This run uses the ASAP7 PDK with modified .lib files. The gates' delay, capacitance and power values were changed, so the results differ from those of the original ASAP7. The other PDK files (.lef, .gds, wire RC) are unchanged.

### config.mk
export PLATFORM = asap7
export DESIGN_NAME = mem_port_arbiter
export DESIGN_NICKNAME = d
export VERILOG_FILES = /design/src/rtl/mem_port_arbiter.sv
export SDC_FILE = /design/constraint.sdc
export NUM_CORES = 1
export LEC_CHECK = 0
export ABC_CLOCK_PERIOD_IN_PS = 380
export BUFFER_PORTS_ARGS = -buffer_cell BUFx2_ASAP7_75t_R
export CORE_ASPECT_RATIO = 0.5
export CORE_MARGIN = 1.5
export CORE_UTILIZATION = 30
export CORNER = TC
export CTS_BUF_LIST = BUFx8_ASAP7_75t_R
export DETAILED_ROUTE_END_ITERATION = 7
export PLACE_DENSITY = 0.69
export SYNTH_ARGS = -nofsm -noshare
export SYNTH_HDL_FRONTEND = slang
export SYNTH_SLANG_ARGS = --single-unit
export TC_NLDM_LIB_FILES = /design/modified/asap7sc7p5t_AO_RVT_TT_nldm_211120.lib /design/modified/asap7sc7p5t_INVBUF_RVT_TT_nldm_220122.lib /design/modified/asap7sc7p5t_OA_RVT_TT_nldm_211120.lib /design/modified/asap7sc7p5t_SIMPLE_RVT_TT_nldm_211120.lib /design/modified/asap7sc7p5t_SEQ_RVT_TT_nldm_220123.lib
### constraint.sdc
# times in ps, capacitances in fF
create_clock -name clk -period 380 [get_ports clk]
set_input_delay 76 -clock clk [delete_from_list [all_inputs] [get_ports clk]]
set_output_delay 76 -clock clk [all_outputs]
set_load 5 [all_outputs]
### src/rtl/mem_port_arbiter.sv
// Purpose: arbitrates one fetch and one data requester onto a single memory port, one transaction in flight.
// Latency: grant is combinational in IDLE; the response appears LAT cycles after the grant; next grant at T+LAT+1.
// Backpressure: requesters hold req/payload until gnt; no grants while busy or in reset; contended data grants are capped by STARVE_MAX.
//
// Ports:
//   clk, rst_b                         clock, synchronous active-high reset
//   if_req/if_addr -> if_gnt           fetch request, word address taken from bits [31:2]
//   if_rvalid/if_rdata                 fetch response pulse and data
//   d_req/d_we/d_be/d_addr/d_wdata     data request (load when d_we=0, store when d_we=1)
//   d_gnt, d_rvalid/d_rdata            data accept, completion pulse, load data
//   m_addr/m_we/m_be/m_wdata/m_rdata   memory port, driven only in the grant cycle
//   busy                               a transaction is outstanding
module mem_port_arbiter #(
    parameter int LAT        = 1,
    parameter int STARVE_MAX = 2
) (
    input  logic        clk,
    input  logic        rst_b,
    input  logic        if_req,
    input  logic [31:0] if_addr,
    output logic        if_gnt,
    output logic        if_rvalid,
    output logic [31:0] if_rdata,
    input  logic        d_req,
    input  logic        d_we,
    input  logic [3:0]  d_be,
    input  logic [31:0] d_addr,
    input  logic [31:0] d_wdata,
    output logic        d_gnt,
    output logic        d_rvalid,
    output logic [31:0] d_rdata,
    output logic [31:0] m_addr,
    output logic        m_we,
    output logic [3:0]  m_be,
    output logic [31:0] m_wdata,
    input  logic [31:0] m_rdata,
    output logic        busy
);

    localparam logic [2:0] LAT_C    = 3'(LAT);
    localparam logic [2:0] STARVE_C = 3'(STARVE_MAX);

    typedef enum logic [1:0] {
        IDLE    = 2'd0,
        WAIT_IF = 2'd1,
        WAIT_D  = 2'd2
    } state_t;

    state_t     state, state_nxt;
    logic [2:0] lat_cnt, lat_cnt_nxt;
    logic [2:0] starve_cnt, starve_nxt;
    logic       store_q, store_nxt;

    always_ff @(posedge clk) begin
        if (rst_b) begin
            state      <= IDLE;
            lat_cnt    <= 3'd0;
            starve_cnt <= 3'd0;
            store_q    <= 1'b0;
        end else begin
            state      <= state_nxt;
            lat_cnt    <= lat_cnt_nxt;
            starve_cnt <= starve_nxt;
            store_q    <= store_nxt;
        end
    end

    always_comb begin
        state_nxt   = state;
        lat_cnt_nxt = lat_cnt;
        starve_nxt  = starve_cnt;
        store_nxt   = store_q;
        if_gnt      = 1'b0;
        if_rvalid   = 1'b0;
        if_rdata    = 32'd0;
        d_gnt       = 1'b0;
        d_rvalid    = 1'b0;
        d_rdata     = 32'd0;
        m_addr      = 32'd0;
        m_we        = 1'b0;
        m_be        = 4'd0;
        m_wdata     = 32'd0;
        busy        = 1'b0;

        // Every output stays quiet while reset is asserted, even if the
        // state register still holds a pre-reset value this cycle.
        if (!rst_b) begin
            case (state)
                IDLE: begin
                    // Data wins contention until the fetch side has been
                    // passed over STARVE_MAX times in a row.
                    if (if_req && (!d_req || starve_cnt == STARVE_C)) begin
                        if_gnt      = 1'b1;
                        m_addr      = {if_addr[31:2], 2'b00};
                        starve_nxt  = 3'd0;
                        lat_cnt_nxt = LAT_C;
                        state_nxt   = WAIT_IF;
                    end else if (d_req) begin
                        d_gnt       = 1'b1;
                        m_addr      = {d_addr[31:2], 2'b00};
                        if (d_we) begin
                            m_we    = |d_be;
                            m_be    = d_be;
                            m_wdata = d_wdata;
                        end
                        store_nxt   = d_we;
                        lat_cnt_nxt = LAT_C;
                        state_nxt   = WAIT_D;
                        if (!if_req)
                            starve_nxt = 3'd0;
                        else if (starve_cnt < STARVE_C)
                            starve_nxt = starve_cnt + 3'd1;
                    end
                end
                WAIT_IF: begin
                    busy = 1'b1;
                    if (lat_cnt == 3'd1) begin
                        if_rvalid   = 1'b1;
                        if_rdata    = m_rdata;
                        lat_cnt_nxt = 3'd0;
                        state_nxt   = IDLE;
                    end else begin
                        lat_cnt_nxt = lat_cnt - 3'd1;
                    end
                end
                WAIT_D: begin
                    busy = 1'b1;
                    if (lat_cnt == 3'd1) begin
                        d_rvalid    = 1'b1;
                        d_rdata     = store_q ? 32'd0 : m_rdata;
                        lat_cnt_nxt = 3'd0;
                        state_nxt   = IDLE;
                    end else begin
                        lat_cnt_nxt = lat_cnt - 3'd1;
                    end
                end
                default: begin
                    state_nxt = IDLE;
                end
            endcase
        end
    end

endmodule

### asap7_excerpts/config.mk
# Excerpt of asap7/config.mk
# A value set with ?= is a default, which the design's own settings replace.
export DONT_USE_CELLS          = *x1p*_ASAP7* *xp*_ASAP7*
export DONT_USE_CELLS          += SDF* ICG*
export MIN_ROUTING_LAYER       ?= M2
export MIN_CLK_ROUTING_LAYER   ?= M4
export MAX_ROUTING_LAYER       ?= M7
### asap7_excerpts/tech.lef
# Excerpt of asap7/lef/asap7_tech_1x_201209.lef
LAYER M1
  TYPE ROUTING ;
  DIRECTION VERTICAL ;
  PITCH 0.036 ;
  WIDTH 0.018 ;
END M1
LAYER M2
  TYPE ROUTING ;
  DIRECTION HORIZONTAL ;
  WIDTH 0.018 ;
  PITCH 0.045 0.036 ;
END M2
LAYER M3
  TYPE ROUTING ;
  DIRECTION VERTICAL ;
  PITCH 0.036 ;
  WIDTH 0.018 ;
END M3
LAYER M4
  TYPE ROUTING ;
  DIRECTION HORIZONTAL ;
  PITCH 0.048 ;
  WIDTH 0.024 ;
END M4
LAYER M5
  TYPE ROUTING ;
  DIRECTION VERTICAL ;
  PITCH 0.048 ;
  WIDTH 0.024 ;
END M5
LAYER M6
  TYPE ROUTING ;
  DIRECTION HORIZONTAL ;
  PITCH 0.064 ;
  WIDTH 0.032 ;
END M6
LAYER M7
  TYPE ROUTING ;
  DIRECTION VERTICAL ;
  PITCH 0.064 ;
  WIDTH 0.032 ;
  TYPE ROUTING ;
  DIRECTION VERTICAL ;
END M7
# Excerpt of asap7/lef/asap7sc7p5t_28_R_1x_220121a.lef
SITE asap7sc7p5t
  CLASS CORE ;
  SIZE 0.054 BY 0.270 ;
END asap7sc7p5t
### asap7_excerpts/setRC.tcl
# Excerpt of asap7/setRC.tcl
# Resistance in kohm and capacitance in fF, per um of wire. Final timing uses extracted values instead.
set_layer_rc -layer M2 -resistance 4.62311E-02 -capacitance 1.84542E-01
set_layer_rc -layer M3 -resistance 3.63251E-02 -capacitance 1.53955E-01
set_layer_rc -layer M4 -resistance 2.03083E-02 -capacitance 1.89434E-01
set_layer_rc -layer M5 -resistance 1.93005E-02 -capacitance 1.71593E-01
set_layer_rc -layer M6 -resistance 1.18619E-02 -capacitance 1.76146E-01
set_layer_rc -layer M7 -resistance 1.25311E-02 -capacitance 1.47030E-01
set_wire_rc -signal -resistance 3.23151E-02 -capacitance 1.73323E-01
set_wire_rc -clock -resistance 5.13971E-02 -capacitance 1.44549E-01
### asap7_excerpts/modified/cells.lib
/* modified .lib (not the original values) */
/* An excerpt, not the whole library; the values are the modified ones that the flow read. It holds,
   for a selection of cell families, the type with the most instances after synthesis of run 1. It
   also covers part of the worst setup path after layout of run 1. Delay tables are given for some
   arcs of that path, cut to the rows and columns near its slews and loads. The other tables are
   samples, cut to their first index points. Units and nominal conditions, the same in each file,
   are given once. Everything else is left out. */
/* /design/modified/asap7sc7p5t_AO_RVT_TT_nldm_211120.lib (modified) */
library (asap7sc7p5t_AO_RVT_TT_nldm_211120) {
  delay_model : table_lookup;
  capacitive_load_unit (1,ff);
  leakage_power_unit : "1pW";
  time_unit : "1ps";
  voltage_unit : "1V";
  input_threshold_pct_fall : 50;
  input_threshold_pct_rise : 50;
  nom_voltage : 0.7;
  output_threshold_pct_fall : 50;
  output_threshold_pct_rise : 50;
  slew_lower_threshold_pct_fall : 10;
  slew_lower_threshold_pct_rise : 10;
  slew_upper_threshold_pct_fall : 90;
  slew_upper_threshold_pct_rise : 90;
  lu_table_template (delay_template_7x7_x1) {
    variable_1 : input_net_transition;
    variable_2 : total_output_net_capacitance;
  }
  power_lut_template (power_template_7x7_x1) {
    variable_1 : input_transition_time;
    variable_2 : total_output_net_capacitance;
  }
  cell (AO21x1_ASAP7_75t_R) {
    area : 0.08748;
    leakage_power () {
      value : 133.466;
    }
    pin (Y) {
      direction : output;
      function : "(A1 * A2) + (B)";
      timing () {
        related_pin : "A1";
        timing_sense : positive_unate;
        timing_type : combinational;
        cell_rise (delay_template_7x7_x1) {
          index_1 ("5, 10, 20");
          index_2 ("0.72, 1.44, 2.88");
          values ( \
            "26.2525, 31.4051, 40.7681", \
            "27.9969, 33.147, 42.5014", \
            "31.2011, 36.3567, 45.7302" \
          );
        }
      }
      internal_power () {
        related_pin : "B";
        when : "(!A1 * !A2)";
        rise_power (power_template_7x7_x1) {
          index_1 ("5, 10, 20");
          index_2 ("0.72, 1.44");
          values ( \
            "0.145544, 0.151381", \
            "0.139553, 0.145061", \
            "0.133684, 0.138326" \
          );
        }
      }
    }
    pin (A1) {
      direction : input;
      capacitance : 0.617188;
      rise_capacitance : 0.617188;
      fall_capacitance : 0.607702;
    }
    pin (A2) {
      direction : input;
      capacitance : 0.632722;
      rise_capacitance : 0.632722;
      fall_capacitance : 0.632267;
    }
    pin (B) {
      direction : input;
      capacitance : 0.633518;
      rise_capacitance : 0.626606;
      fall_capacitance : 0.633518;
    }
  }
}
/* /design/modified/asap7sc7p5t_INVBUF_RVT_TT_nldm_220122.lib (modified) */
library (asap7sc7p5t_INVBUF_RVT_TT_nldm_211120) {
  lu_table_template (delay_template_7x7_x1) {
    variable_1 : input_net_transition;
    variable_2 : total_output_net_capacitance;
  }
  cell (BUFx2_ASAP7_75t_R) {
    area : 0.0729;
    leakage_power () {
      value : 155.526;
    }
    pin (Y) {
      direction : output;
      function : "A";
    }
    pin (A) {
      direction : input;
      capacitance : 0.534279;
      rise_capacitance : 0.534279;
      fall_capacitance : 0.53423;
    }
  }
  cell (BUFx6f_ASAP7_75t_R) {
    area : 0.1458;
    pin (Y) {
      direction : output;
      function : "A";
      timing () {
        related_pin : "A";
        timing_sense : positive_unate;
        timing_type : combinational;
        cell_rise (delay_template_7x7_x1) {
          index_1 ("5, 10, 20, 40, 80, 160");
          index_2 ("2.88, 5.76, 11.52");
          values ( \
            "18.6549, 21.7302, 27.1309", \
            "20.8533, 23.9222, 29.3306", \
            "25.0514, 28.1079, 33.4938", \
            "31.3821, 34.5322, 39.9773", \
            "40.0143, 43.3122, 48.8521", \
            "51.3403, 54.9933, 60.8152" \
          );
        }
      }
    }
    pin (A) {
      direction : input;
      capacitance : 1.20287;
      rise_capacitance : 1.20169;
      fall_capacitance : 1.20287;
    }
  }
  cell (INVx1_ASAP7_75t_R) {
    area : 0.04374;
    leakage_power () {
      value : 44.5082;
    }
    pin (Y) {
      direction : output;
      function : "!A";
      timing () {
        related_pin : "A";
        timing_sense : negative_unate;
        timing_type : combinational;
        cell_rise (delay_template_7x7_x1) {
          index_1 ("5, 10, 20");
          index_2 ("0.72, 1.44, 2.88");
          values ( \
            "6.49272, 9.25077, 14.641", \
            "8.1774, 10.9189, 16.2741", \
            "10.8976, 14.3525, 19.8947" \
          );
        }
      }
    }
    pin (A) {
      direction : input;
      capacitance : 0.570334;
      rise_capacitance : 0.570334;
      fall_capacitance : 0.570075;
    }
  }
}
/* /design/modified/asap7sc7p5t_OA_RVT_TT_nldm_211120.lib (modified) */
library (asap7sc7p5t_OA_RVT_TT_nldm_211120) {
  lu_table_template (delay_template_7x7_x1) {
    variable_1 : input_net_transition;
    variable_2 : total_output_net_capacitance;
  }
  cell (OA21x2_ASAP7_75t_R) {
    area : 0.10206;
    leakage_power () {
      value : 172.487;
    }
    pin (Y) {
      direction : output;
      function : "(A1 * B) + (A2 * B)";
      timing () {
        related_pin : "A1";
        timing_sense : positive_unate;
        timing_type : combinational;
        cell_rise (delay_template_7x7_x1) {
          index_1 ("5, 10");
          index_2 ("1.44, 2.88");
          values ( \
            "28.8178, 33.8564", \
            "30.8957, 35.9309" \
          );
        }
      }
    }
    pin (A1) {
      direction : input;
      capacitance : 0.515856;
      rise_capacitance : 0.508845;
      fall_capacitance : 0.515856;
    }
    pin (A2) {
      direction : input;
      capacitance : 0.543949;
      rise_capacitance : 0.543049;
      fall_capacitance : 0.543949;
    }
    pin (B) {
      direction : input;
      capacitance : 0.532568;
      rise_capacitance : 0.532568;
      fall_capacitance : 0.525553;
    }
  }
}
/* /design/modified/asap7sc7p5t_SIMPLE_RVT_TT_nldm_211120.lib (modified) */
library (asap7sc7p5t_SIMPLE_RVT_TT_nldm_211120) {
  lu_table_template (delay_template_7x7_x1) {
    variable_1 : input_net_transition;
    variable_2 : total_output_net_capacitance;
  }
  power_lut_template (power_template_7x7_x1) {
    variable_1 : input_transition_time;
    variable_2 : total_output_net_capacitance;
  }
  cell (AND3x1_ASAP7_75t_R) {
    area : 0.08748;
    leakage_power () {
      value : 154.163;
    }
    pin (Y) {
      direction : output;
      function : "(A * B * C)";
      internal_power () {
        related_pin : "C";
        rise_power (power_template_7x7_x1) {
          index_1 ("5, 10");
          index_2 ("0.72, 1.44, 2.88");
          values ( \
            "0.0884578, 0.0923165, 0.0964638", \
            "0.085549, 0.0892308, 0.093403" \
          );
        }
      }
    }
    pin (A) {
      direction : input;
      capacitance : 0.471804;
      rise_capacitance : 0.471282;
      fall_capacitance : 0.471804;
    }
    pin (B) {
      direction : input;
      capacitance : 0.442412;
      rise_capacitance : 0.442412;
      fall_capacitance : 0.432881;
    }
    pin (C) {
      direction : input;
      capacitance : 0.441832;
      rise_capacitance : 0.441832;
      fall_capacitance : 0.431422;
    }
  }
  cell (AND4x2_ASAP7_75t_R) {
    area : 0.11664;
    pin (Y) {
      direction : output;
      function : "(A * B * C * D)";
      timing () {
        related_pin : "C";
        timing_sense : positive_unate;
        timing_type : combinational;
        cell_rise (delay_template_7x7_x1) {
          index_1 ("40, 80");
          index_2 ("5.76, 11.52");
          values ( \
            "56.3354, 69.9055", \
            "62.7899, 76.5179" \
          );
        }
      }
    }
    pin (A) {
      direction : input;
      capacitance : 0.475282;
      rise_capacitance : 0.474507;
      fall_capacitance : 0.475282;
    }
    pin (B) {
      direction : input;
      capacitance : 0.440924;
      rise_capacitance : 0.440924;
      fall_capacitance : 0.432178;
    }
    pin (C) {
      direction : input;
      capacitance : 0.438946;
      rise_capacitance : 0.438946;
      fall_capacitance : 0.429147;
    }
    pin (D) {
      direction : input;
      capacitance : 0.452653;
      rise_capacitance : 0.452653;
      fall_capacitance : 0.442502;
    }
  }
  cell (NAND2x1_ASAP7_75t_R) {
    area : 0.08748;
    leakage_power () {
      value : 165.136;
    }
    pin (Y) {
      direction : output;
      function : "(!A) + (!B)";
      timing () {
        related_pin : "A";
        timing_sense : negative_unate;
        timing_type : combinational;
        cell_rise (delay_template_7x7_x1) {
          index_1 ("20, 40");
          index_2 ("0.72, 1.44, 2.88");
          values ( \
            "14.6482, 17.4417, 22.8669", \
            "19.8383, 23.5479, 29.895" \
          );
        }
      }
    }
    pin (A) {
      direction : input;
      capacitance : 0.891165;
      rise_capacitance : 0.891165;
      fall_capacitance : 0.858574;
    }
    pin (B) {
      direction : input;
      capacitance : 0.891298;
      rise_capacitance : 0.889959;
      fall_capacitance : 0.891298;
    }
  }
  cell (NOR3x1_ASAP7_75t_R) {
    area : 0.16038;
    leakage_power () {
      value : 116.171;
    }
    pin (Y) {
      direction : output;
      function : "(!A * !B * !C)";
      timing () {
        related_pin : "A";
        timing_sense : negative_unate;
        timing_type : combinational;
        cell_rise (delay_template_7x7_x1) {
          index_1 ("5, 10, 20");
          index_2 ("0.72, 1.44");
          values ( \
            "12.004, 15.9179", \
            "13.7682, 17.7907", \
            "16.908, 21.5339" \
          );
        }
      }
    }
    pin (A) {
      direction : input;
      capacitance : 1.06583;
      rise_capacitance : 1.06583;
      fall_capacitance : 1.06334;
    }
    pin (B) {
      direction : input;
      capacitance : 1.03535;
      rise_capacitance : 0.993846;
      fall_capacitance : 1.03535;
    }
    pin (C) {
      direction : input;
      capacitance : 1.00051;
      rise_capacitance : 0.954626;
      fall_capacitance : 1.00051;
    }
  }
  cell (OR3x2_ASAP7_75t_R) {
    area : 0.10206;
    leakage_power () {
      value : 156.118;
    }
    pin (Y) {
      direction : output;
      function : "(A) + (B) + (C)";
      timing () {
        related_pin : "C";
        timing_sense : positive_unate;
        timing_type : combinational;
        cell_rise (delay_template_7x7_x1) {
          index_1 ("20, 40");
          index_2 ("5.76, 11.52, 23.04");
          values ( \
            "35.6852, 49.1275, 75.7101", \
            "42.0869, 55.521, 82.1299" \
          );
        }
      }
    }
    pin (A) {
      direction : input;
      capacitance : 0.555972;
      rise_capacitance : 0.555972;
      fall_capacitance : 0.555274;
    }
    pin (B) {
      direction : input;
      capacitance : 0.518045;
      rise_capacitance : 0.507357;
      fall_capacitance : 0.518045;
    }
    pin (C) {
      direction : input;
      capacitance : 0.545642;
      rise_capacitance : 0.534761;
      fall_capacitance : 0.545642;
    }
  }
  cell (TIELOx1_ASAP7_75t_R) {
    area : 0.04374;
    leakage_power () {
      value : 1.82115;
    }
    pin (L) {
      direction : output;
      function : "0";
    }
  }
  cell (XNOR2x2_ASAP7_75t_R) {
    area : 0.16038;
    leakage_power () {
      value : 380.825;
    }
    pin (Y) {
      direction : output;
      function : "(A * B) + (!A * !B)";
      timing () {
        related_pin : "A";
        timing_sense : positive_unate;
        timing_type : combinational;
        when : "B";
        cell_rise (delay_template_7x7_x1) {
          index_1 ("5, 10, 20");
          index_2 ("1.44, 2.88");
          values ( \
            "27.7067, 32.3826", \
            "29.1675, 33.8428", \
            "32.012, 36.6718" \
          );
        }
      }
    }
    pin (A) {
      direction : input;
      capacitance : 1.10883;
      rise_capacitance : 1.10397;
      fall_capacitance : 1.10883;
    }
    pin (B) {
      direction : input;
      capacitance : 1.072;
      rise_capacitance : 1.072;
      fall_capacitance : 0.952778;
    }
  }
}
/* /design/modified/asap7sc7p5t_SEQ_RVT_TT_nldm_220123.lib (modified) */
library (asap7sc7p5t_SEQ_RVT_TT_nldm_220123) {
  lu_table_template (delay_template_7x7) {
    variable_1 : input_net_transition;
    variable_2 : total_output_net_capacitance;
  }
  power_lut_template (passive_power_template_7x1) {
    variable_1 : input_transition_time;
  }
  cell (DFFHQNx1_ASAP7_75t_R) {
    area : 0.2916;
    leakage_power () {
      value : 225.142;
    }
    pin (QN) {
      direction : output;
      function : "IQN";
      timing () {
        related_pin : "CLK";
        timing_sense : non_unate;
        timing_type : rising_edge;
        cell_fall (delay_template_7x7) {
          index_1 ("10, 20, 40");
          index_2 ("1.44, 2.88, 5.76");
          values ( \
            "69.6474, 80.7085, 97.236", \
            "74.0004, 85.0592, 101.591", \
            "81.4876, 92.5442, 109.079" \
          );
        }
      }
    }
    pin (CLK) {
      direction : input;
      capacitance : 0.479483;
      rise_capacitance : 0.479212;
      fall_capacitance : 0.479483;
      internal_power () {
        when : "(!D * !QN)";
        fall_power (passive_power_template_7x1) {
          index_1 ("5, 10");
          values ( \
            "0.614006, 0.610333" \
          );
        }
      }
    }
    pin (D) {
      direction : input;
      capacitance : 0.56441;
      rise_capacitance : 0.56441;
      fall_capacitance : 0.561263;
    }
    ff (IQN,IQNN) {
      clocked_on : "CLK";
      next_state : "!D";
    }
  }
}
Results with the modified .lib:
# The excerpt's cells in the synthesized netlist of run 1
[synth_cells_by_type]
columns = ["lib_cell", "n", "area_um2"]
rows = [
  ["AND3x1", 71, 6.211],
  ["BUFx2", 25, 1.822],
  ["AO21x1", 21, 1.837],
  ["DFFHQNx1", 9, 2.624],
  ["INVx1", 9, 0.394],
  ["BUFx6f", 6, 0.875],
  ["OA21x2", 2, 0.204],
  ["NAND2x1", 2, 0.175],
  ["NOR3x1", 1, 0.160],
  ["XNOR2x2", 1, 0.160],
  ["AND4x2", 1, 0.117],
  ["OR3x2", 1, 0.102],
  ["TIELOx1", 1, 0.044],
  ["types not in the excerpt (17)", 140, 16.665],
  ["all cells", 290, 31.391],
]

# Slew, load and delay along the final worst setup path of run 1
# Loads are pin plus wire capacitance. Wire resistance can move a delay away from a plain table lookup.
[layout_launch]
kind = "register to output"
launch_clk_at_ps = 54.4
[layout_arcs]
columns = ["lib_cell", "arc", "edge_in_out", "wire_delay_in_ps", "input_transition_ps", "load_fF", "cell_delay_ps"]
rows = [
  ["DFFHQNx1", "CLK to QN", "rise to fall", 0.0, 14.0, 1.56, 72.2],
  ["NAND2x1", "A to Y", "fall to rise", 0.1, 34.4, 1.43, 21.8],
  ["OR3x2", "C to Y", "rise to rise", 0.1, 22.7, 7.46, 40.1],
  ["AND4x2", "C to Y", "rise to rise", 0.7, 43.6, 7.39, 60.4],
  ["BUFx6f", "A to Y", "rise to rise", 0.7, 46.2, 8.13, 36.9],
  ["AND2x4", "B to Y", "rise to rise", 2.9, 25.0, 2.01, 24.4],
  ["BUFx6f", "A to Y", "rise to rise", 0.3, 10.4, 5.34, 23.3],
]
[layout_path_end]
t_arrival_ps = 338.9
required_time_ps = 304.0
slack_ps = -34.9

Results with the modified .lib:
==> results of run 1 <==
worst paths after layout:
kind	slack, ps	cells after the start	endpoint
worst max-delay path	-35	6	m_wdata[28]
worst min-delay path	87	4	store_q$_SDFFE_PP0P_
worst max register to register	59	6	starve_cnt[1]$_SDFFE_PP0P_
worst min register to register	105	2	store_q$_SDFFE_PP0P_
critical path, cell delays in order, from the launching register on:
cell and delay [ps]:
DFFHQNx1 72, NAND2x1 22, OR3x2 40, AND4x2 60
BUFx6f 37, AND2x4 24, BUFx6f 23
stage by stage:
step	total power [mW]	std cells
2_1_floorplan	0.148	291
3_3_place_gp	0.202	603
3_5_place_dp	0.203	603
4_1_cts	0.280	627
5_1_grt	0.295	630
6_report	0.287	630
where the power goes:
part / switching, mW / internal (mW) / total, mW
clock: 0.0112 / 0.0313 / 0.0425
sequential: 0.00256 / 0.0347 / 0.0372
combinational: 0.0899 / 0.117 / 0.207
what timing repair did:
item                                    4_1_cts  5_1_grt
pin swaps                                    50       42
resized for setup                           337       60
setup buffers                                 5        1
gates cloned                                 15        2
endpoints found under the setup margin      134      134
metal layers:
metal	part of all wire, %	GRT usage [%]	vias to the layer above	wire length [um]
M6	0	0	0	0
M2	31	17.5	2021	502
M5	15	7.16	2	244
M1	-	-	1583	-
M7	0	0	-	0
M4	11	4.71	216	171
M3	43	19.1	389	684
cell families after synthesis:
logic type | synth area share (%)
xor gates and xnor gates | 1.02
and+or+nand+nor | 64.1
DFF | 8.36
AOI/OAI and AO/OA | 13.4
buffers and inverters | 13.0
other | 0.139
placed cells by master (no fill, tap or decap), drive strengths merged:
cell / instances
AND4: 32
NAND2: 2
INV: 10
OAI21: 1
AOI211: 1
OA31: 1
AND3: 71
OA211: 1
AO21: 36
AND5: 1
DFFHQN: 9
OR2: 1
BUF: 323
AND2: 78
TIELO: 2
XOR2: 1
NOR3: 1
OR3: 1
NOR2: 2
OA21: 2
XNOR2: 1
OR4: 1
state kept, by name, summed over array words and instances (netlist names):
name and flops:
lat_cnt 3, state 2, starve_cnt 3, store_q 1
final cells by class:
| type | instances | area [um^2] |
|---|---|---|
| clock buffers | 3 | 0.525 |
| clock inverters | 1 | 0.0437 |
| fillers | 548 | 35.3 |
| inverters | 9 | 0.394 |
| multi-input cells | 234 | 26.3 |
| flip-flops and latches | 9 | 2.62 |
| well taps | 52 | 1.52 |
| tie cells | 2 | 0.0875 |
| repair buffers | 320 | 34.4 |
==> insert_results.sql, run 1 <==
INSERT INTO impl_metrics (metric_group, metric, value, unit) VALUES
('timing', 'final_period_minus_worst_setup_slack', '415', 'ps'),
('placed_design', 'number_of_buffer_cells_added_on_primary_ports', '268', ''),
('placed_design', 'detailedPlace.worstSlack', '1.06', 'ps'),
('synth', 'most_used_standard_cells_in_the_synthesized_netlist', '71 x AND3x1, 50 x AND2x4, 31 x AND4x1, 27 x AND2x2, 25 x BUFx2', ''),
('cells_and_area', 'flow.area_growth_from_synthesis', '110', '%'),
('timing', 'max_slew_violation_count', '0', ''),
('hold_path', 'hp-class', 'primary input to register', ''),
('clock_network', 'clock-root-buffer', 'BUFx8', ''),
('drt', 'detailroute.via_count', '4211', ''),
('worst_setup_path', 'critical_path_peak_fanout', '8', ''),
('synth', 'synthesis.area_per_instance', '0.108', 'um^2'),
('worst_setup_path', 'startpoint_type', 'register', ''),
('pwr', 'static-leakage-power', '129', 'nW'),
('floorplan', 'die_w', '17.5', 'um'),
('pwr', 'worst_ir_drop_vdd', '2.13', 'mV'),
('job', 'max-cap-violations', '0', ''),
('pwr', 'p_per_area', '4350', 'nW/um^2'),
('worst_setup_path', 'arr_time_crit_path', '339', 'ps'),
('placed_design', 'placement.cell_area', '51.9', 'um^2'),
('synth', 'yosys.area.top_type', 'AND2x4', ''),
('drt', 'detail_route.wirelength', '1600', 'um'),
('timing', 'post-route-period-util', '109', '%'),
('synth', 'synth.most_common_cell', 'AND3x1', ''),
('synth', 'synthesis.instances', '290', ''),
('floorplan', 'std_cell_rows', '26', ''),
('cells_and_area', 'post-route-util', '65.1', '%'),
('clock_network', 'htree_num_levels', '1', ''),
('synth', 'netlist_top_cells_area', 'AND2x4 23%, AND3x1 20%, AND4x1 10%', ''),
('synth', 'synth_async_sr_flop_share', '0', '%'),
('hold_path', 'hold_start', 'rst_b', ''),
('floorplan', 'coreArea', '101', 'um^2'),
('global_routing', 'grt-ovfl-total', '0', ''),
('timing', 'hold_ws', '87.4', 'ps'),
('worst_setup_path', 'cp-startpoint', 'starve_cnt[0]$_SDFFE_PP0P_', ''),
('global_routing', 'track_usage', '9.84', '%'),
('placed_design', 'gp_routability_congestion', '0.605', ''),
('global_routing', 'number_of_global_route_vias_before_repair', '4023', ''),
('clock_network', 'cts_buffer_depth', '2', ''),
('synth', 'synth-seq-area-share', '8.36', '%'),
('cells_and_area', 'antenna-diode-count', '0', ''),
('clock_network', 'tritoncts', 'built', ''),
('timing', 'tightest_slew', '84.9', 'ps'),
('clock_network', 'cts_hold_buffers', '0', ''),
('timing', 'max_freq', '2410', 'MHz'),
('clock_network', 'cts.reportedPaths.clkPinSlew', '14', 'ps'),
('synth', 'synth_top_cell_area_share', '23.2', '%'),
('floorplan', 'floorplan.io_pins', '275', ''),
('floorplan', 'die_h', '10.2', 'um'),
('timing', 'final-hold-violation-count', '0', ''),
('timing', 'timing.setup.tns', '-2231', 'ps'),
('worst_setup_path', 'cp.required', '304', 'ps'),
('drt', 'drcViolationCount', '0', ''),
('cells_and_area', 'final_net_count', '716', ''),
('synth', 'synthFlopType', 'DFFHQNx1', ''),
('floorplan', 'start_util', '31.0', '%'),
('drt', 'drt_iter0_drc', '49', ''),
('synth', 'synth_seq_cells', '9', ''),
('clock_network', 'clk-insertion-delay-late', '54', 'ps'),
('run_status', 'run_status', 'finished, violations left', ''),
('clock_network', 'tritoncts.num_buffers', '3', ''),
('synth', 'synth-warning-count', '1', ''),
('drt', 'drt-vias-per-instance', '6.68', ''),
('timing', 'worst_clock_skew', '1.15', 'ps'),
('placed_design', 'place.detailed.hpwl', '1170', 'um'),
('timing', 'final-setup-viol-count', '99', ''),
('worst_setup_path', 'endpoint_kind', 'output pin', ''),
('floorplan', 'design.die.area', '179', 'um^2'),
('synth', 'synth_cell_type_count', '30', ''),
('timing', 'post-route-worst-setup-slack', '-34.9', 'ps'),
('drt', 'final_antenna_net_count', '0', ''),
('drt', 'post_drt_wl_per_cell', '2.54', 'um'),
('global_routing', 'grt_start_max_net_pins', '36', ''),
('global_routing', 'grt_pass1_wl', '2210', 'um'),
('synth', 'synthesis.area', '31.4', 'um^2'),
('clock_network', 'clock_sink_count', '9', ''),
('drt', 'drtPass1Iterations', '4', ''),
('worst_setup_path', 'rr_startpoint', 'state[1]$_SDFFE_PP0P_', ''),
('timing', 'slew_headroom', '73.5', '%'),
('timing', 'grt_setup_unrepaired', 'true', ''),
('cells_and_area', 'final_layout_size_suffix_gt1_share', '74.2', '%'),
('cells_and_area', 'final_cell_area', '65.9', 'um^2'),
('worst_setup_path', 'worstSetupPathType', 'register to output pin', ''),
('run_status', 'violated_checks', 'setup timing', '');
No activity file was read; power rests on OpenSTA's default activity.
==> run 2, diff against run 1 <==
==> constraint.sdc (replaced) <==
# times in ps, capacitances in fF
create_clock -name clk -period 380 [get_ports clk]
set_input_delay 19 -clock clk [delete_from_list [all_inputs] [get_ports clk]]
set_output_delay 19 -clock clk [all_outputs]
set_load 5 [all_outputs]
Results with the modified .lib:
==> insert_results.sql, run 2 (synthesis results as in run 1) <==
INSERT INTO impl_metrics (metric_group, metric, value, unit) VALUES
('run_status', 'run_status', 'finished clean', ''),
('drt', 'topRoutingLayerUsed', 'M5', ''),
('cells_and_area', 'final_net_count', '674', ''),
('hold_path', 'worst_hold_path.num_cells', '3', ''),
('pwr', 'internal_dissipation', '0.142', 'mW'),
('placed_design', 'place.detailed.hpwl', '1110', 'um'),
('clock_network', 'clock_sink_count', '9', ''),
('drt', 'drt_iter0_drc', '47', ''),
('worst_setup_path', 'startpoint_type', 'register', ''),
('cells_and_area', 'mostFrequentLayoutCells', '268 x BUFx2, 71 x AND3x1, 52 x AND2x4', ''),
('drt', 'drtPass1Iterations', '3', ''),
('timing', 'grt_setup_unrepaired', 'false', ''),
('timing', 'worst_clock_skew', '1.25', 'ps'),
('timing', 'max_freq', '2670', 'MHz'),
('floorplan', 'coreArea', '101', 'um^2'),
('drt', 'drcViolationCount', '0', ''),
('timing', 'final_period_minus_worst_setup_slack', '375', 'ps'),
('floorplan', 'die_h', '10.2', 'um'),
('global_routing', 'track_usage', '8.56', '%'),
('drt', 'final_antenna_net_count', '0', ''),
('clock_network', 'cts_buffer_depth', '2', ''),
('cells_and_area', 'final_layout_size_suffix_gt1_share', '71.6', '%'),
('clock_network', 'clock-root-buffer', 'BUFx8', ''),
('cells_and_area', 'reg.largest.list', 'lat_cnt: 3 flops, starve_cnt: 3 flops, state: 2 flops', ''),
('worst_setup_path', 'r2r_setup_slack', '91', 'ps'),
('clock_network', 'tritoncts', 'built', ''),
('floorplan', 'die_w', '17.5', 'um'),
('worst_setup_path', 'r2r_end', 'starve_cnt[1]$_SDFFE_PP0P_', ''),
('global_routing', 'number_of_global_route_vias_before_repair', '3687', ''),
('hold_path', 'hold_end', 'lat_cnt[2]$_SDFFE_PP0P_', ''),
('worst_setup_path', 'critical_path_peak_fanout', '21', ''),
('drt', 'm4_length', '181', 'um'),
('drt', 'detail_route.wirelength', '1390', 'um'),
('drt', 'route.layer.m2.wl', '438', 'um'),
('timing', 'post-route-period-util', '98.6', '%'),
('pwr', 'seq_power_share', '15.9', '%'),
('floorplan', 'design.die.area', '179', 'um^2'),
('hold_path', 'hold_start', 'rst_b', ''),
('cells_and_area', 'layout.cells.most_common', 'BUFx2', ''),
('cells_and_area', 'antenna-diode-count', '0', ''),
('hold_path', 'hp-class', 'primary input to register', ''),
('worst_setup_path', 'slowest_delay', '77', 'ps'),
('worst_setup_path', 'cp.required', '361', 'ps'),
('pwr', 'static-leakage-power', '79.0', 'nW'),
('timing', 'timing.setup.tns', '0', 'ps'),
('global_routing', 'grt-ovfl-total', '0', ''),
('pwr', 'p_per_area', '4660', 'nW/um^2'),
('pwr', 'power_frac_clock', '18.0', '%'),
('cells_and_area', 'final_cell_area', '50.6', 'um^2'),
('clock_network', 'clk-insertion-delay-late', '54', 'ps'),
('placed_design', 'number_of_buffer_cells_added_on_primary_ports', '268', ''),
('timing', 'slew_headroom', '68.1', '%'),
('timing', 'final-hold-violation-count', '0', ''),
('cells_and_area', 'fillCellCount', '569', ''),
('timing', 'max_slew_violation_count', '0', ''),
('drt', 'post_drt_wl_per_cell', '2.36', 'um'),
('drt', 'detailroute.via_count', '3973', ''),
('pwr', 'power_switching', '0.0936', 'mW'),
('floorplan', 'floorplan.io_pins', '275', ''),
('floorplan', 'std_cell_rows', '26', ''),
('floorplan', 'start_util', '31.0', '%'),
('drt', 'drt-vias-per-instance', '6.76', ''),
('global_routing', 'grt_start_max_net_pins', '36', ''),
('placed_design', 'placement.cell_area', '49.6', 'um^2'),
('timing', 'final-setup-viol-count', '0', ''),
('worst_setup_path', 'rr_startpoint', 'state[1]$_SDFFE_PP0P_', ''),
('worst_setup_path', 'critical-path-slowest-cell', 'DFFHQNx1', ''),
('pwr', 'worst_ir_drop_vdd', '1.72', 'mV'),
('pwr', 'pwr-share-comb', '66.2', '%'),
('worst_setup_path', 'arr_time_crit_path', '356', 'ps'),
('clock_network', 'cts.reportedPaths.clkPinSlew', '14', 'ps'),
('clock_network', 'htree_num_levels', '1', ''),
('placed_design', 'gp_routability_congestion', '0.617', ''),
('global_routing', 'grt_pass1_wl', '1940', 'um'),
('clock_network', 'tritoncts.num_buffers', '3', ''),
('drt', 'wl_m3', '516', 'um'),
('job', 'max-cap-violations', '0', ''),
('cells_and_area', 'flow.area_growth_from_synthesis', '61.3', '%'),
('worst_setup_path', 'critical_path.cell_chain', 'NAND2x1, OR3x2, BUFx4f, AND4x1, AO21x2, BUFx2', ''),
('worst_setup_path', 'endpoint_kind', 'output pin', ''),
('timing', 'tightest_slew', '102', 'ps'),
('pwr', 'net_switching_fraction_of_the_power', '39.7', '%'),
('worst_setup_path', 'worstSetupPathType', 'register to output pin', ''),
('worst_setup_path', 'r2r_cells', '4', '');
-- run 2: worst max-delay path by stage --
| stage | slack, ps | start | end | cells after the start |
|---|---|---|---|---|
| final | 5 | starve_cnt[0]$_SDFFE_PP0P_ | m_addr[24] | 6 |
| after CTS | 0.9 | state[1]$_SDFFE_PP0P_ | m_addr[24] | 5 |
| after global routing | 0.7 | starve_cnt[0]$_SDFFE_PP0P_ | m_addr[24] | 6 |
| after global placement | 48 | starve_cnt[2]$_SDFFE_PP0P_ | m_wdata[3] | 5 |
| after detailed placement | 46 | starve_cnt[2]$_SDFFE_PP0P_ | m_wdata[1] | 5 |
| after floorplan | 99 | state[1]$_SDFFE_PP0P_ | m_addr[10] | 5 |
-- run 2: cell type report --
class                   instances  area [um^2]  share of cell area, %
inverters                       9        0.394                  0.778
well taps                      52         1.52                   3.00
repair buffers                278         20.6                   40.6
flip-flops and latches          9         2.62                   5.18
clock buffers                   3        0.525                   1.04
tie cells                       2       0.0875                  0.173
multi-input cells             234         24.9                   49.1
clock inverters                 1       0.0437                 0.0864
-- run 2: routing by layer --
layer / GRT usage (%) / up-vias
M3: 14.1 / 400
M2: 16.6 / 1850
M6: 0 / 0
M7: 0 / -
M4: 4.19 / 222
M1: - / 1501
M5: 7.90 / 0
-- run 2: critical path, delay by kind of cell (launching register included) --
kind,cells,cell delay [ps]
AO/OA/AOI/OAI,1,41
flip-flops,1,77
AND/OR/NAND/NOR,3,98
buffers and inverters,2,79
-- run 2: metrics by stage --
stage                     cells  hold WS [ps]  util, %  total power, mW  setup WS [ps]
after floorplan             291          38.4        -            0.148           98.8
after global placement      581          74.2     49.0            0.193           48.2
after detailed placement    581          74.7     49.0            0.193           45.8
after CTS                   588          14.7     49.9            0.236          0.867
after global routing        588          16.6     50.0            0.243          0.652
final                       588          15.3     50.0            0.236           5.47
-- run 2: power groups by stage --
| stage | clock, mW | combinational (mW) | sequential (mW) |
|---|---|---|---|
| 2_1_floorplan | 0 | 0.110 | 0.0379 |
| 3_3_place_gp | 0 | 0.155 | 0.0384 |
| 3_5_place_dp | 0 | 0.155 | 0.0384 |
| 4_1_cts | 0.0427 | 0.156 | 0.0375 |
| 5_1_grt | 0.0435 | 0.162 | 0.0376 |
| 6_report | 0.0424 | 0.156 | 0.0374 |
-- run 2: repair_timing --
action	CTS	global route
hold buffers	0	0
setup endpoints to repair	48	25
cloned	1	0
resized for setup	1	3
setup buffers	2	0
pin swaps	1	0
hold endpoints to repair	0	0
==> run 3, diff against run 2 <==
- BUFFER_PORTS_ARGS: -buffer_cell BUFx2_ASAP7_75t_R -> not set
- DONT_BUFFER_PORTS: not set -> 1
- PLACE_DENSITY: 0.69 -> 0.45
- RECOVER_POWER: not set -> 25
Results with the modified .lib:
==> insert_results.sql, run 3 (synthesis results as in run 1) <==
INSERT INTO impl_metrics (metric_group, metric, value, unit) VALUES
('drt', 'detail_route.wirelength', '1110', 'um'),
('worst_setup_path', 'worstSetupPathType', 'register to output pin', ''),
('worst_setup_path', 'endpoint_kind', 'output pin', ''),
('clock_network', 'htree_num_levels', '1', ''),
('clock_network', 'tritoncts', 'built', ''),
('drt', 'drt_iter0_drc', '39', ''),
('placed_design', 'detailedPlace.worstSlack', '39.5', 'ps'),
('worst_setup_path', 'critical-path-slowest-cell', 'AND4x2', ''),
('cells_and_area', 'antenna-diode-count', '0', ''),
('worst_setup_path', 'cp-startpoint', 'starve_cnt[2]$_SDFFE_PP0P_', ''),
('floorplan', 'coreArea', '101', 'um^2'),
('timing', 'final_period_minus_worst_setup_slack', '372', 'ps'),
('clock_network', 'clock-root-buffer', 'BUFx8', ''),
('global_routing', 'grt_pass1_wl', '1500', 'um'),
('placed_design', 'placed_cells', '311', ''),
('drt', 'final_antenna_net_count', '0', ''),
('drt', 'drtPass1Iterations', '4', ''),
('timing', 'grt_setup_unrepaired', 'true', ''),
('cells_and_area', 'final_layout_size_suffix_gt1_share', '42.7', '%'),
('worst_setup_path', 'startpoint_type', 'register', ''),
('floorplan', 'die_h', '10.2', 'um'),
('placed_design', 'place.detailed.hpwl', '923', 'um'),
('cells_and_area', 'seqCellArea', '2.62', 'um^2'),
('cells_and_area', 'post-route-util', '30.3', '%'),
('floorplan', 'die_w', '17.5', 'um'),
('drt', 'drt-vias-per-instance', '8.57', ''),
('timing', 'post-route-period-util', '98.0', '%'),
('job', 'max-cap-violations', '0', ''),
('global_routing', 'number_of_global_route_vias_before_repair', '2642', ''),
('floorplan', 'start_util', '31.0', '%'),
('global_routing', 'grt_start_max_net_pins', '39', ''),
('timing', 'post-route-worst-setup-slack', '7.63', 'ps'),
('cells_and_area', 'mostFrequentLayoutCells', '71 x AND3x1, 51 x AND2x4, 31 x AND4x1', ''),
('timing', 'final-setup-viol-count', '0', ''),
('worst_setup_path', 'slowest_delay', '94', 'ps'),
('pwr', 'static-leakage-power', '48.8', 'nW'),
('clock_network', 'clock_sink_count', '9', ''),
('timing', 'final-hold-violation-count', '0', ''),
('timing', 'timing.setup.tns', '0', 'ps'),
('drt', 'drcViolationCount', '0', ''),
('cells_and_area', 'fillCellCount', '459', ''),
('worst_setup_path', 'r2r_setup_slack', '74', 'ps'),
('drt', 'post_drt_wl_per_cell', '3.48', 'um'),
('hold_path', 'worst_hold_path.num_cells', '2', ''),
('hold_path', 'hp-class', 'primary input to register', ''),
('timing', 'tightest_slew', '196', 'ps'),
('clock_network', 'tritoncts.num_buffers', '3', ''),
('cells_and_area', 'final-instance-count-excl-fill', '319', ''),
('worst_setup_path', 'rr_startpoint', 'starve_cnt[2]$_SDFFE_PP0P_', ''),
('cells_and_area', 'layout.cells.most_common', 'AND3x1', ''),
('worst_setup_path', 'r2r_end', 'store_q$_SDFFE_PP0P_', ''),
('cells_and_area', 'flow.area_growth_from_synthesis', '-2.23', '%'),
('timing', 'max_freq', '2690', 'MHz'),
('timing', 'slew_headroom', '38.6', '%'),
('pwr', 'worst_ir_drop_vdd', '1.48', 'mV'),
('worst_setup_path', 'critical_path_peak_fanout', '38', ''),
('cells_and_area', 'final_net_count', '405', ''),
('clock_network', 'cts.reportedPaths.clkPinSlew', '14', 'ps'),
('worst_setup_path', 'arr_time_crit_path', '353', 'ps'),
('cells_and_area', 'multiInputGateArea', '24.6', 'um^2'),
('floorplan', 'design.die.area', '179', 'um^2'),
('cells_and_area', 'reg.largest.list', 'lat_cnt: 3 flops, starve_cnt: 3 flops, state: 2 flops', ''),
('worst_setup_path', 'r2r_cells', '4', ''),
('timing', 'worst_clock_skew', '1.17', 'ps'),
('worst_setup_path', 'critical_path.cell_chain', 'NAND2x1, OR3x2, AND4x2, AND2x2', ''),
('global_routing', 'grt-ovfl-total', '0', ''),
('clock_network', 'clk-insertion-delay-late', '54', 'ps'),
('placed_design', 'number_of_buffer_cells_added_on_primary_ports', '0', ''),
('pwr', 'p_per_area', '6050', 'nW/um^2'),
('drt', 'detailroute.via_count', '2733', ''),
('placed_design', 'gp_routability_congestion', '0.591', ''),
('timing', 'max_slew_violation_count', '0', ''),
('worst_setup_path', 'worstSetupEndpoint', 'm_wdata[1]', ''),
('clock_network', 'cts_buffer_depth', '2', ''),
('floorplan', 'std_cell_rows', '26', ''),
('worst_setup_path', 'cp.required', '361', 'ps'),
('run_status', 'run_status', 'finished clean', ''),
('floorplan', 'floorplan.io_pins', '275', ''),
('global_routing', 'track_usage', '6.60', '%');
==> run 3: cell count changes in the layout (fill, tap and decap cells not counted), sizes merged <==
cell	previous run	this run
BUF	281	13
AND4	33	32
==> run 3: how the worst min path moves through the flow <==
| stage | start | endpoint | slack, ps |
|---|---|---|---|
| CTS | if_req | starve_cnt[2]$_SDFFE_PP0P_ | 2 |
| global placement | rst_b | store_q$_SDFFE_PP0P_ | 41 |
| floorplan | rst_b | lat_cnt[2]$_SDFFE_PP0P_ | 38 |
| global route | if_req | starve_cnt[2]$_SDFFE_PP0P_ | 2 |
| finish | if_req | starve_cnt[2]$_SDFFE_PP0P_ | 3 |
| detailed placement | rst_b | store_q$_SDFFE_PP0P_ | 41 |
==> run 3: area by class of cell <==
cell class / count / area share [%]
multi-input combinational: 233 / 80.3
sequential: 9 / 8.55
tap: 52 / 4.94
timing repair buffer: 10 / 2.80
clock buffer: 3 / 1.71
inverter: 9 / 1.28
tie: 2 / 0.285
clock inverter: 1 / 0.143
==> run 3: power by group <==
group	switching (mW)	internal [mW]	leakage, nW
clock network	0.0112	0.0313	0.839
registers	0.00284	0.0347	1.97
logic	0.0653	0.0404	46.0
==> run 3: repair_timing <==
item | 4_1_cts | 5_1_grt
hold buffers | 2 | 0
endpoints found under the setup margin | 53 | 17
pin swaps | 1 | 1
endpoints found under the hold margin | 4 | 0
resized for setup | 1 | 2
setup buffers | 2 | 0
==> run 3: critical path: cells and delay by family (launching register included) <==
kind / cells / cell delay [ps]
and+or+nand+nor: 4 / 205
DFF: 1 / 87
==> run 3: per-layer routing <==
layer	vias up	part of all wire, %	track usage [%]	wire length (um)
M2	1253	29	11.6	325
M1	960	-	-	-
M5	0	16	4.38	177
M3	360	36	11.9	402
M4	160	18	4.84	204
M7	-	0	0	0
M6	0	0	0	0
==> run 3: per-stage QoR <==
stage                     area (um^2)  hold slack (ps)  power (mW)
after floorplan                  31.4             38.4       0.148
after global placement           29.8             40.7       0.144
after detailed placement         29.8             40.9       0.145
after CTS                        30.7             1.72       0.187
after global routing             30.7             2.02       0.191
final                            30.7             2.64       0.186
